==> src/rtl/uart_pkg.sv <==
// Shared definitions for the UART transmitter: FSM encoding, register map
// offsets, STATUS bit positions and the peripheral's address window.
package uart_pkg;

    typedef enum logic [1:0] {
        TX_IDLE  = 2'd0,
        TX_START = 2'd1,
        TX_DATA  = 2'd2,
        TX_STOP  = 2'd3
    } tx_state_t;

    // Word offsets within the peripheral window
    localparam logic [1:0] ADDR_DATA   = 2'd0;
    localparam logic [1:0] ADDR_STATUS = 2'd1;

    // STATUS register bit positions
    localparam int STAT_FULL      = 0;
    localparam int STAT_EMPTY     = 1;
    localparam int STAT_BUSY      = 2;
    localparam int STAT_OVERRUN   = 3;
    localparam int STAT_COUNT_LSB = 8;

    // Address window decoded by the MMU into sel
    localparam logic [31:0] UART_BASE = 32'h0000_4000;
    localparam logic [31:0] UART_LAST = 32'h0000_400F;

    // Assemble the STATUS word; unlisted bits read as zero
    function automatic logic [31:0] status_word(
        input logic       full,
        input logic       empty,
        input logic       busy,
        input logic       overrun,
        input logic [7:0] count
    );
        logic [31:0] w;
        w                          = 32'd0;
        w[STAT_FULL]               = full;
        w[STAT_EMPTY]              = empty;
        w[STAT_BUSY]               = busy;
        w[STAT_OVERRUN]            = overrun;
        w[STAT_COUNT_LSB +: 8]     = count;
        return w;
    endfunction

endpackage

==> src/rtl/sync_fifo.sv <==
// Single-clock FIFO with registered count/full/empty. A push into a full
// FIFO is accepted only when a pop happens in the same cycle.
module sync_fifo #(
    parameter int WIDTH = 8,
    parameter int DEPTH = 16
) (
    input  logic                         clk,
    input  logic                         rst,
    input  logic                         push,
    input  logic                         pop,
    input  logic [WIDTH-1:0]             din,
    output logic [WIDTH-1:0]             dout,
    output logic [$clog2(DEPTH+1)-1:0]   count,
    output logic                         full,
    output logic                         empty
);
    localparam int AW = $clog2(DEPTH);
    localparam int CW = $clog2(DEPTH+1);

    logic [WIDTH-1:0] mem_r [DEPTH];
    logic [AW-1:0]    wr_ptr_r;
    logic [AW-1:0]    rd_ptr_r;
    logic [CW-1:0]    count_r;
    logic [CW-1:0]    count_next_s;
    logic             full_r;
    logic             empty_r;
    logic             push_ok_s;
    logic             pop_ok_s;

    // Qualify requests against the current occupancy and derive next count
    always_comb begin
        pop_ok_s  = pop & ~empty_r;
        push_ok_s = push & (~full_r | pop_ok_s);
        if (push_ok_s && !pop_ok_s) begin
            count_next_s = count_r + CW'(1);
        end else if (pop_ok_s && !push_ok_s) begin
            count_next_s = count_r - CW'(1);
        end else begin
            count_next_s = count_r;
        end
    end

    // Pointers (wrap naturally since DEPTH is a power of two) and flags
    always_ff @(posedge clk) begin
        if (rst) begin
            wr_ptr_r <= AW'(0);
            rd_ptr_r <= AW'(0);
            count_r  <= CW'(0);
            full_r   <= 1'b0;
            empty_r  <= 1'b1;
        end else begin
            if (push_ok_s) begin
                wr_ptr_r <= wr_ptr_r + AW'(1);
            end else begin
                wr_ptr_r <= wr_ptr_r;
            end
            if (pop_ok_s) begin
                rd_ptr_r <= rd_ptr_r + AW'(1);
            end else begin
                rd_ptr_r <= rd_ptr_r;
            end
            count_r <= count_next_s;
            full_r  <= (count_next_s == CW'(DEPTH));
            empty_r <= (count_next_s == CW'(0));
        end
    end

    // Storage array; contents need no reset because pointers gate visibility
    always_ff @(posedge clk) begin
        if (push_ok_s) begin
            mem_r[wr_ptr_r] <= din;
        end
    end

    assign dout  = mem_r[rd_ptr_r];
    assign count = count_r;
    assign full  = full_r;
    assign empty = empty_r;

endmodule

==> src/rtl/uart_tx_fifo.sv <==
// Memory-mapped 8N1 UART transmitter with a TX FIFO, STATUS register,
// sticky overrun flag and a half-empty interrupt.
module uart_tx_fifo
    import uart_pkg::*;
#(
    parameter int CLK_FREQ   = 50000000,
    parameter int BAUD       = 115200,
    parameter int FIFO_DEPTH = 16
) (
    input  logic        clk,
    input  logic        rst,
    input  logic        sel,
    input  logic [1:0]  addr,
    input  logic        mem_write,
    input  logic        mem_read,
    input  logic [31:0] wdata,
    output logic [31:0] rdata,
    output logic        tx,
    output logic        irq
);
    localparam int DIV = CLK_FREQ / BAUD;
    localparam int BCW = $clog2(DIV);
    localparam int CW  = $clog2(FIFO_DEPTH+1);
    localparam logic [BCW-1:0] BAUD_RELOAD = BCW'(DIV - 1);

    tx_state_t        state_r;
    logic [BCW-1:0]   baud_cnt_r;
    logic [2:0]       bit_idx_r;
    logic [7:0]       shift_r;
    logic             tx_r;
    logic             irq_r;
    logic             overrun_r;

    logic [7:0]       fifo_dout_s;
    logic [CW-1:0]    fifo_count_s;
    logic             fifo_full_s;
    logic             fifo_empty_s;

    logic             wr_data_s;
    logic             wr_stat_s;
    logic             bit_end_s;
    logic             pop_s;
    logic             push_s;
    logic             overrun_set_s;
    logic [CW-1:0]    count_next_s;
    logic             busy_s;
    logic             unused_s;

    // Write strobes, FIFO handshakes and the occupancy after this edge
    always_comb begin
        wr_data_s     = sel & mem_write & (addr == ADDR_DATA);
        wr_stat_s     = sel & mem_write & (addr == ADDR_STATUS);
        bit_end_s     = (baud_cnt_r == BCW'(0));
        pop_s         = ~rst & ~fifo_empty_s &
                        ((state_r == TX_IDLE) | ((state_r == TX_STOP) & bit_end_s));
        push_s        = ~rst & wr_data_s & (~fifo_full_s | pop_s);
        overrun_set_s = wr_data_s & fifo_full_s & ~pop_s;
        if (push_s && !pop_s) begin
            count_next_s = fifo_count_s + CW'(1);
        end else if (pop_s && !push_s) begin
            count_next_s = fifo_count_s - CW'(1);
        end else begin
            count_next_s = fifo_count_s;
        end
        busy_s = (state_r != TX_IDLE) | ~fifo_empty_s;
    end

    sync_fifo #(
        .WIDTH (8),
        .DEPTH (FIFO_DEPTH)
    ) u_fifo (
        .clk   (clk),
        .rst   (rst),
        .push  (push_s),
        .pop   (pop_s),
        .din   (wdata[7:0]),
        .dout  (fifo_dout_s),
        .count (fifo_count_s),
        .full  (fifo_full_s),
        .empty (fifo_empty_s)
    );

    // TX framing FSM; tx follows the state one cycle later so every bit
    // occupies exactly DIV cycles on the line
    always_ff @(posedge clk) begin
        if (rst) begin
            state_r    <= TX_IDLE;
            baud_cnt_r <= BCW'(0);
            bit_idx_r  <= 3'd0;
            shift_r    <= 8'd0;
            tx_r       <= 1'b1;
        end else begin
            case (state_r)
                TX_IDLE: begin
                    tx_r <= 1'b1;
                    if (pop_s) begin
                        shift_r    <= fifo_dout_s;
                        baud_cnt_r <= BAUD_RELOAD;
                        state_r    <= TX_START;
                    end else begin
                        baud_cnt_r <= BCW'(0);
                    end
                end
                TX_START: begin
                    tx_r <= 1'b0;
                    if (bit_end_s) begin
                        baud_cnt_r <= BAUD_RELOAD;
                        bit_idx_r  <= 3'd0;
                        state_r    <= TX_DATA;
                    end else begin
                        baud_cnt_r <= baud_cnt_r - BCW'(1);
                    end
                end
                TX_DATA: begin
                    tx_r <= shift_r[0];
                    if (bit_end_s) begin
                        baud_cnt_r <= BAUD_RELOAD;
                        shift_r    <= {1'b0, shift_r[7:1]};
                        if (bit_idx_r == 3'd7) begin
                            state_r <= TX_STOP;
                        end else begin
                            bit_idx_r <= bit_idx_r + 3'd1;
                        end
                    end else begin
                        baud_cnt_r <= baud_cnt_r - BCW'(1);
                    end
                end
                TX_STOP: begin
                    tx_r <= 1'b1;
                    if (bit_end_s) begin
                        if (pop_s) begin
                            shift_r    <= fifo_dout_s;
                            baud_cnt_r <= BAUD_RELOAD;
                            state_r    <= TX_START;
                        end else begin
                            baud_cnt_r <= BCW'(0);
                            state_r    <= TX_IDLE;
                        end
                    end else begin
                        baud_cnt_r <= baud_cnt_r - BCW'(1);
                    end
                end
                default: begin
                    tx_r    <= 1'b1;
                    state_r <= TX_IDLE;
                end
            endcase
        end
    end

    // Sticky overrun flag and half-empty interrupt tracking next occupancy
    always_ff @(posedge clk) begin
        if (rst) begin
            overrun_r <= 1'b0;
            irq_r     <= 1'b1;
        end else begin
            if (overrun_set_s) begin
                overrun_r <= 1'b1;
            end else if (wr_stat_s && wdata[STAT_OVERRUN]) begin
                overrun_r <= 1'b0;
            end else begin
                overrun_r <= overrun_r;
            end
            irq_r <= (count_next_s <= CW'(FIFO_DEPTH / 2));
        end
    end

    // Read mux: only STATUS returns data, reads never change state
    always_comb begin
        rdata = 32'd0;
        case (addr)
            ADDR_STATUS: rdata = status_word(fifo_full_s, fifo_empty_s, busy_s,
                                             overrun_r, 8'(fifo_count_s));
            default:     rdata = 32'd0;
        endcase
    end

    // Inputs with no function in this peripheral
    assign unused_s = ^{mem_read, wdata[31:8]};

    assign tx  = tx_r;
    assign irq = irq_r;

endmodule
==> config.mk <==
export PLATFORM = asap7
export DESIGN_NAME = uart_tx_fifo
export DESIGN_NICKNAME = d
export VERILOG_FILES = /design/src/rtl/uart_pkg.sv /design/src/rtl/sync_fifo.sv /design/src/rtl/uart_tx_fifo.sv
export SDC_FILE = /design/constraint.sdc
export NUM_CORES = 1
export LEC_CHECK = 0
export ABC_AREA = 1
export BUFFER_PORTS_ARGS = -buffer_cell BUFx2_ASAP7_75t_R
export CAP_MARGIN = 10
export CELL_PAD_IN_SITES_DETAIL_PLACEMENT = 0
export CELL_PAD_IN_SITES_GLOBAL_PLACEMENT = 1
export CORE_MARGIN = 2
export CORE_UTILIZATION = 45
export CORNER = TC
export CTS_CLUSTER_DIAMETER = 5
export DETAILED_ROUTE_END_ITERATION = 8
export PLACE_DENSITY = 0.75
export SYNTH_ARGS = -nofsm -noshare
export SYNTH_HDL_FRONTEND = slang
export SYNTH_HIERARCHICAL = 1
export SYNTH_MINIMUM_KEEP_SIZE = 0
export SYNTH_SLANG_ARGS = --single-unit
==> constraint.sdc <==
# times in ps, capacitances in fF
create_clock -name clk -period 810 [get_ports clk]
set_input_delay 81 -clock clk [delete_from_list [all_inputs] [get_ports clk]]
set_output_delay 81 -clock clk [all_outputs]
set_load 2 [all_outputs]
==> results.cfg, run 1 <==
[finish]
fin_cells = 1123
layout_commonest_cell = AO21x1
syn2layout_area_growth_pct = 6.047
final_util = 0.4866
num_antenna_cells = 0
drive_gt1_frac = 0.1588
nNetsFinal = 1027
layout_common_cells = 267 x AO21x1, 171 x DFFHQNx1, 158 x NOR2x1

[routing]
drt-initial-drc-count = 177
antenna_left = 0
wire_per_inst_um = 2.058
routed_wl_mm = 2.311
vias = 7792
viasPerCell = 6.939
drc = 0
drt_pre_antenna_iters = 4

[die]
die_h_um = 20.74
die_area_um2 = 430.1
num_rows = 61
die_w_um = 20.74
ios = 73
design.core.area_um2 = 274.8
start_util = 0.4589

[timing]
post-route-min-period_ps = 544.0
tightest_slew_ps = 148.3
final.period_utilization = 0.6717
max-slew-margin-rel = 0.5366
hold_viol_final = 0
setup_ws_ps = 266.0
rsz0062_at_grt = no
fin_setup_tns_ps = 0
slew_violations = 0
fmax_mhz = 1838
clock_skew_ps = 8.234
holdWs_ps = 35.55
finalSetupViolations = 0

[power]
power.density_nw_per_um2 = 5188
p_switching_uw = 218.4
ir_worst_vdd_v = 0.005416
combPwrFrac = 0.216
leakage_nw = 124.3
pwr-share-clk = 0.359
power.internal_uw = 475.3
p_sw_frac = 0.3148
seq_power_share = 0.425

[synthesis]
syn-cell-area_um2 = 126.1
synthesis.instances = 998
ys_types = 36
seq_area_frac_synth = 0.3977
ys_ff_latch = 172
synth_area_per_cell_um2 = 0.1264
synth_warnings = 33

[cts]
numCtsBuffers = 17
postCtsSetupRepairBufs = 0
hold_buffers = 0
cts-resized-gates = 0
cts.sinks = 172
root_buffer = BUFx4
ctsLongestPathBuffers = 2
clock_latency_ps = 88
cts_tree = built
clk_pin_slew_worst_paths_ps = 19
htree_levels = 4

[placement]
hpwl_mm = 1.476
place_ws_ps = 229.1
placed_cells = 1091
gp_congestion = 0.5319
io_buffers = 24

[worst_setup_path]
r2r_end = u_fifo/mem_r[10][6]
crit_fanout = 18
r2r_setup_slack_ps = 266
criticalPathCategory = flip-flop to flip-flop
critPathLaunchType = flip-flop
r2r-start = state_r[1]
worstPathRequired_ps = 890
rr_worst_depth = 13
worst_ep_arrival_time_ps = 624
end_kind = flip-flop

[global_route]
grt_pass1_wl_mm = 3.621
grtUsageTotal = 0.06468
grt_max_degree = 50
grt-ovfl-total = 0
grt_pass1_vias = 7082

[hold_path]
min_to = baud_cnt_r[7]
min-delay-start = rst
min_path_cells = 2
hold_path_class = primary input to flip-flop

[outcome]
status = finished clean

[run]
maxCapViolCount = 0
-- power groups by stage --
stage	Combinational, mW	Clock [mW]	Sequential, mW
5_1_grt	0.159	0.259	0.296
6_report	0.150	0.249	0.295
3_5_place_dp	0.150	0	0.305
3_3_place_gp	0.150	0	0.305
4_1_cts	0.151	0.251	0.295
2_1_floorplan	0.140	0	0.303
-- stage by stage --
stage / instance area, um2 / power (mW)
after floorplan: 127.1 / 0.4432
after detailed placement: 125.8 / 0.4551
after CTS: 133.7 / 0.6976
after global routing: 133.7 / 0.7131
final: 133.7 / 0.6938
after global placement: 125.8 / 0.4545
-- cells in the mapped netlist (all sizes together) --
cell type  count  share of area
AND2          15          0.011
AO21         274           0.19
AND3          19          0.014
TIELO          1        0.00035
INV           54          0.020
OR4            3         0.0024
NAND2         77          0.055
OAI21         14          0.013
NOR2         174           0.13
NOR3           4         0.0061
OR3           16          0.012
DFFHQN       172           0.40
NAND3         12          0.016
XOR2           7         0.0089
XNOR2          1         0.0014
BUF           79          0.055
AOI211         2         0.0028
AO31           1         0.0018
OA21          29          0.023
OA211          5         0.0046
OR2            2         0.0014
AOI21         34          0.031
AO32           3         0.0028
-- how the worst max path moves through the flow --
stage | from | endpoint
4_1_cts | state_r[1] | u_fifo/mem_r[7][7]
3_3_place_gp | rst | u_fifo/mem_r[7][6]
3_5_place_dp | rst | u_fifo/mem_r[7][7]
6_report | state_r[1] | u_fifo/mem_r[10][6]
2_1_floorplan | u_fifo/empty | u_fifo/mem_r[7][6]
5_1_grt | state_r[1] | u_fifo/mem_r[7][7]
-- metal layers --
layer  wire length, um  up-vias  track usage
M3                1100      206       0.1290
M5                  40        0      0.01287
M4                  88       43      0.01552
M2                1081     4286       0.1566
M6                   0        0            0
M7                   0        -            0
M1                   -     3257            -
-- logic make-up (layout without fill, tap and decap cells) --
logic type                count (synthesis)  count (layout)  synth area share
other                                     1              23         0.0003469
xor gates and xnor gates                  8               8           0.01029
and+or+nand+nor                         322             322            0.2457
AOI/OAI and AO/OA                       362             362            0.2708
buffers and inverters                   133             114           0.07515
DFF                                     172             172            0.3977
-- sequential cells by signal, summed over array words and instances, names as in the netlist, 2 cells and up, named ones only --
name             flops
bit_idx_r            3
baud_cnt_r           9
shift_r              8
u_fifo/wr_ptr_r      4
u_fifo/mem_r       128
u_fifo/rd_ptr_r      4
u_fifo/count         5
state_r              2
-- worst max-delay path: stages, from the launching register on --
cell and delay [ps]:
DFFHQNx1 70, INVx4 18, NAND2x2 41, AND3x4 44, INVx2 9, AOI21x1 51
NOR2x1 31, NOR2x1 28, INVx1 31, AO21x1 48, OR3x2 61, NOR2x2 47
NOR2x1 20, AO21x2 28
-- cell type report --
cell class,count,area [um2]
clock buffer,20,4.447
clock inverter,12,3.499
fill,1398,141.1
inverter,54,2.522
multi-input combinational,692,66.43
sequential,172,50.17
tap,122,3.558
tie,23,1.006
timing repair buffer,28,2.100
No activity file was read; power rests on OpenSTA's default activity.
==> run 2: changes to the inputs <==
--- a/config.mk
+++ b/config.mk
@@ -5,7 +5,7 @@
 export SDC_FILE = /design/constraint.sdc
 export NUM_CORES = 1
 export LEC_CHECK = 0
-export ABC_AREA = 1
+export ABC_AREA = 0
 export BUFFER_PORTS_ARGS = -buffer_cell BUFx2_ASAP7_75t_R
 export CAP_MARGIN = 10
 export CELL_PAD_IN_SITES_DETAIL_PLACEMENT = 0
==> constraint.sdc (replaced) <==
# times in ps, capacitances in fF
create_clock -name clk -period 510 [get_ports clk]
set_input_delay 51 -clock clk [delete_from_list [all_inputs] [get_ports clk]]
set_output_delay 51 -clock clk [all_outputs]
set_load 2 [all_outputs]
==> results.cfg, run 2 <==
[placement]
hpwl_mm = 1.569
gp_congestion = 0.5613
io_buffers = 24
placed_cells = 1094

[timing]
rsz0062_at_grt = no
slew_violations = 0
max-slew-margin-rel = 0.3466
fmax_mhz = 2191
hold_viol_final = 0
tightest_slew_ps = 209.1
fin_setup_tns_ps = 0
post-route-min-period_ps = 456.3
finalSetupViolations = 0
clock_skew_ps = 6.165
final.period_utilization = 0.8947
holdWs_ps = 13.04

[cts]
cts-resized-gates = 0
htree_levels = 4
cts_tree = built
ctsLongestPathBuffers = 2
clk_pin_slew_worst_paths_ps = 19
clock_latency_ps = 86
postCtsSetupRepairBufs = 0
numCtsBuffers = 17
cts.sinks = 172
hold_buffers = 0
root_buffer = BUFx4

[synthesis]
synthArstFlopShare = 0
synth_top_area_cell = DFFHQNx1
synth_warnings = 33
synthesis.instances = 1005
syn-cell-area_um2 = 126.5
yosys-top-cells-area = DFFHQNx1 40%, NAND2x1 13%, OA21x2 8.0%, OA211x2 6.9%, AO21x1 4.1%
ys_ff_latch = 172
ys_types = 39
seq_area_frac_synth = 0.3964
synth.most_common_cell = NAND2x1
synth_common_cells = 185 x NAND2x1, 172 x DFFHQNx1, 107 x INVx1, 99 x OA21x2, 75 x OA211x2
synth_area_per_cell_um2 = 0.1259
netlist.area_leader.share = 0.3964
ys.flop_type = DFFHQNx1

[routing]
drt_pre_antenna_iters = 4
wire_per_inst_um = 2.066
vias = 8122
drt-initial-drc-count = 225
drc = 0
antenna_left = 0
routed_wl_mm = 2.326
viasPerCell = 7.213

[die]
num_rows = 61
die_h_um = 20.77
die_w_um = 20.77
start_util = 0.4604
die_area_um2 = 431.3
ios = 73
design.core.area_um2 = 274.8

[worst_setup_path]
criticalPathCategory = flip-flop to flip-flop
crit_fanout = 16
r2r_setup_slack_ps = 54
worstPathRequired_ps = 581
worst_ep_arrival_time_ps = 527
end_kind = flip-flop
critPathLaunchType = flip-flop

[power]
power.density_nw_per_um2 = 7314
leakage_nw = 132.9
ir_worst_vdd_v = 0.004839

[finish]
fin_cells = 1126
layout_common_cells = 185 x NAND2x1, 171 x DFFHQNx1, 107 x INVx1
largest_reg_flops = 128
num_antenna_cells = 0
largestRegisters = u_fifo/mem_r x128, baud_cnt_r x9, shift_r x8
syn2layout_area_growth_pct = 3.907
nNetsFinal = 1030
fill_cells = 1447
regMostFlops = u_fifo/mem_r
drive_gt1_frac = 0.3177
layout_commonest_cell = NAND2x1

[global_route]
grtUsageTotal = 0.06456
grt_pass1_vias = 7175
grt-ovfl-total = 0
grt_pass1_wl_mm = 3.666
grt_max_degree = 43

[outcome]
status = finished clean

[hold_path]
hold_path_class = primary input to flip-flop

[run]
maxCapViolCount = 0
-- run 2: changes by cell type after synthesis, sizes merged, moves of 34 or more --
cell / before / now
AO21: 274 / 62
NOR2: 174 / 15
NAND2: 77 / 185
OA21: 29 / 99
OA211: 5 / 75
INV: 54 / 108
AND3: 19 / 53
-- run 2: worst paths after layout --
kind                 start                  end  cells after the start
min               wdata[0]  u_fifo/mem_r[13][0]                      2
max reg2reg  baud_cnt_r[0]  u_fifo/mem_r[14][5]                     10
min reg2reg      overrun_r            overrun_r                      2
max          baud_cnt_r[0]  u_fifo/mem_r[14][5]                     10
-- run 2: logic make-up (layout without fill, tap and decap cells) --
kind of cell | count (synthesis) | count (layout) | synth area share
simple gates | 333 | 333 | 0.2376
buf+inv | 207 | 184 | 0.1120
other cells | 1 | 23 | 0.0003457
compound gates | 281 | 281 | 0.2395
flops | 172 | 172 | 0.3964
xor+xnor | 11 | 11 | 0.01417
-- run 2: worst max-delay path: stages, from the launching register on --
cell      delay (ps)
DFFHQNx1          70
AND4x2            54
AND2x4            27
AOI21x1           25
INVx3             27
OA21x2            44
INVx1             49
OR5x1             56
BUFx3             34
NAND2x1           19
OA21x2            23
-- run 2: stage by stage --
stage | power (mW) | setup slack [ps] | util | cell area [um2]
after floorplan | 0.5999 | 114.6 | - | 127.5
after global placement | 0.6136 | 55.89 | 0.4558 | 125.3
after detailed placement | 0.6142 | 56.38 | 0.4558 | 125.3
after CTS | 0.9662 | 54.37 | 0.4784 | 131.5
after global routing | 0.9857 | 34.12 | 0.4784 | 131.5
final | 0.9616 | 53.68 | 0.4784 | 131.5
-- run 2: report_power, final --
part | switching (mW) | internal [mW]
logic | 0.0753 | 0.0802
registers | 0.0156 | 0.429
clock network | 0.167 | 0.195
-- run 2: per-layer routing --
metal  GRT usage  share of wire  wire [um]  vias up
M1             -              -          -     3324
M2        0.1662           0.47       1088     4444
M3        0.1202           0.46       1059      306
M4       0.01382          0.058        135       48
M5       0.01481          0.018         43        0
M6             0              0          0        0
M7             0              0          0        -
-- run 2: final cells by class --
type	instances	area, um2	area share
Multi-Input combinational cell	625	62.15	0.4728
Sequential cell	172	50.18	0.3817
Inverter	108	4.753	0.03615
Clock buffer	21	4.432	0.03371
Timing Repair Buffer	44	3.616	0.02750
Tap cell	122	3.558	0.02706
Clock inverter	11	1.764	0.01342
Tie cell	23	1.006	0.007652
==> run 3: changes to the inputs <==
--- a/config.mk
+++ b/config.mk
@@ -15,9 +15,7 @@
 export CORNER = TC
 export CTS_CLUSTER_DIAMETER = 5
 export DETAILED_ROUTE_END_ITERATION = 8
-export PLACE_DENSITY = 0.75
+export PLACE_DENSITY = 0.87
 export SYNTH_ARGS = -nofsm -noshare
 export SYNTH_HDL_FRONTEND = slang
-export SYNTH_HIERARCHICAL = 1
-export SYNTH_MINIMUM_KEEP_SIZE = 0
 export SYNTH_SLANG_ARGS = --single-unit
==> results.cfg, run 3 <==
[die]
num_rows = 61
die_area_um2 = 426.3
die_w_um = 20.65
ios = 73
design.core.area_um2 = 273.0
die_h_um = 20.65
start_util = 0.4567

[timing]
hold_viol_final = 0
post-route-min-period_ps = 434.4
slew_violations = 0
final.period_utilization = 0.8518
finalSetupViolations = 0
max-slew-margin-rel = 0.3342
fin_setup_tns_ps = 0
tightest_slew_ps = 213.1
clock_skew_ps = 11.87
rsz0062_at_grt = no
fmax_mhz = 2302

[synthesis]
synth_area_per_cell_um2 = 0.1265
synth_common_cells = 192 x NAND2x1, 172 x DFFHQNx1, 125 x OA21x2, 96 x INVx1, 69 x BUFx2
synth_top_area_cell = DFFHQNx1
ys.flop_type = DFFHQNx1
synth.most_common_cell = NAND2x1
ys_types = 35
synth_warnings = 1
ys_ff_latch = 172
synthArstFlopShare = 0
seq_area_frac_synth = 0.4022
netlist.area_leader.share = 0.4022
yosys-top-cells-area = DFFHQNx1 40%, NAND2x1 13%, OA21x2 10%, OA211x2 6.1%, BUFx2 4.0%
syn-cell-area_um2 = 124.7
synthesis.instances = 986

[worst_setup_path]
critical_path.startpoint = baud_cnt_r[0]
r2r_setup_slack_ps = 76
worst_ep_arrival_time_ps = 504
crit_end = u_fifo.mem_r[6][0]
end_kind = flip-flop
critPathLaunchType = flip-flop
rr_worst_depth = 7
worstPathRequired_ps = 579
r2r-start = baud_cnt_r[0]
crit_fanout = 16
r2r_end = u_fifo.mem_r[6][0]
criticalPathCategory = flip-flop to flip-flop

[routing]
wire_per_inst_um = 2.011
routed_wl_mm = 2.202
drt-initial-drc-count = 197
drt_pre_antenna_iters = 4
antenna_left = 0
vias = 7927
viasPerCell = 7.239
drc = 0

[placement]
io_buffers = 24
placed_cells = 1062
hpwl_mm = 1.400
gp_congestion = 0.5441

[cts]
ctsLongestPathBuffers = 2
numCtsBuffers = 17
cts_tree = built
clock_latency_ps = 91
htree_levels = 4
root_buffer = BUFx4
clk_pin_slew_worst_paths_ps = 21
cts.sinks = 172
postCtsSetupRepairBufs = 0

[global_route]
grt_max_degree = 63
grt_pass1_vias = 7100
grtUsageTotal = 0.06187
grt_pass1_wl_mm = 3.507
grt-ovfl-total = 0

[finish]
largestRegisters = u_fifo.mem_r x128, baud_cnt_r x9, shift_r x8
layout_commonest_cell = NAND2x1
drive_gt1_frac = 0.3042
layout_common_cells = 192 x NAND2x1, 171 x DFFHQNx1, 125 x OA21x2
regMostFlops = u_fifo.mem_r
fin_cells = 1095
largest_reg_flops = 128
final_util = 0.4738
syn2layout_area_growth_pct = 3.730
nNetsFinal = 999
num_antenna_cells = 0

[power]
ir_worst_vdd_v = 0.008308
power.density_nw_per_um2 = 8834
leakage_nw = 125.2

[hold_path]
hold_path_class = primary input to flip-flop

[outcome]
status = finished clean

[run]
maxCapViolCount = 0
-- run 3: cell types whose count changed after synthesis, sizes merged, moves of 4 or more --
cell,change
AND3,-15
AND2,-12
OA21,+26
NAND2,+7
AND5,+4
OA211,-10
OR3,+45
INV,-12
AOI21,-12
AO21,-26
OA33,-16
OR5,-4
NOR2,+9
AO32,+7
-- run 3: metrics by stage --
step	worst slack (ps)	instance area, um2	power [mW]	hold slack (ps)
finish	75.60	129.4	1.143	8.309
global route	65.31	129.4	1.173	5.120
CTS	77.32	129.4	1.146	5.794
detailed placement	50.67	122.2	0.8021	60.66
global placement	51.93	122.2	0.8010	60.46
floorplan	136.9	125.7	0.7738	57.13
-- run 3: metal layers --
metal / part of all wire / up-vias / global-route usage / wire (um)
M5: 0.026 / 0 / 0.01435 / 57
M7: 0 / - / 0 / 0
M1: - / 3195 / - / -
M4: 0.064 / 66 / 0.01472 / 141
M3: 0.50 / 297 / 0.1277 / 1095
M2: 0.41 / 4369 / 0.1428 / 907
M6: 0 / 0 / 0 / 0
-- run 3: final cells by class --
cell class	count	area (um2)
Tap cell	122	3.558
Clock inverter	14	3.689
Tie cell	23	1.006
Fill cell	1358	143.7
Clock buffer	18	3.441
Inverter	96	4.199
Multi-Input combinational cell	618	60.73
Sequential cell	172	50.18
Timing Repair Buffer	32	2.552
-- run 3: cells by family after synthesis --
group	synth area share
AO/OA/AOI/OAI	0.2095
XOR/XNOR	0.01543
buffers and inverters	0.1105
flip-flops	0.4022
other	0.0003508
AND/OR/NAND/NOR	0.2620
-- run 3: how the worst min path moves through the flow --
stage               cells past startpoint         start  slack (ps)                 end
detailed placement                      1  bit_idx_r[2]          61        bit_idx_r[2]
finish                                  2      wdata[0]           8  u_fifo.mem_r[2][0]
global route                            2      wdata[0]           5  u_fifo.mem_r[1][0]
floorplan                               1  bit_idx_r[2]          57        bit_idx_r[2]
global placement                        1  bit_idx_r[2]          60        bit_idx_r[2]
CTS                                     3           rst           6     u_fifo.count[3]
-- run 3: repair_timing --
item                                   in CTS  in global routing
endpoints found under the hold margin       4                  0
hold buffers                                1                  0
resized for setup                           0                  0
-- run 3: power by group --
part,switching [mW],leakage (nW),internal [mW]
registers,0.0346,37.2,0.456
logic,0.149,80.3,0.148
clock network,0.190,7.74,0.164
total,0.374,125,0.769
-- run 3: worst max-delay path, stage by stage (launching register included) --
cell and delay [ps]:
DFFHQNx1 73, AND5x2 47, AND4x2 46, AOI21x1 28
AO21x2 51, OR5x1 109, NAND2x1 29, OA21x2 25
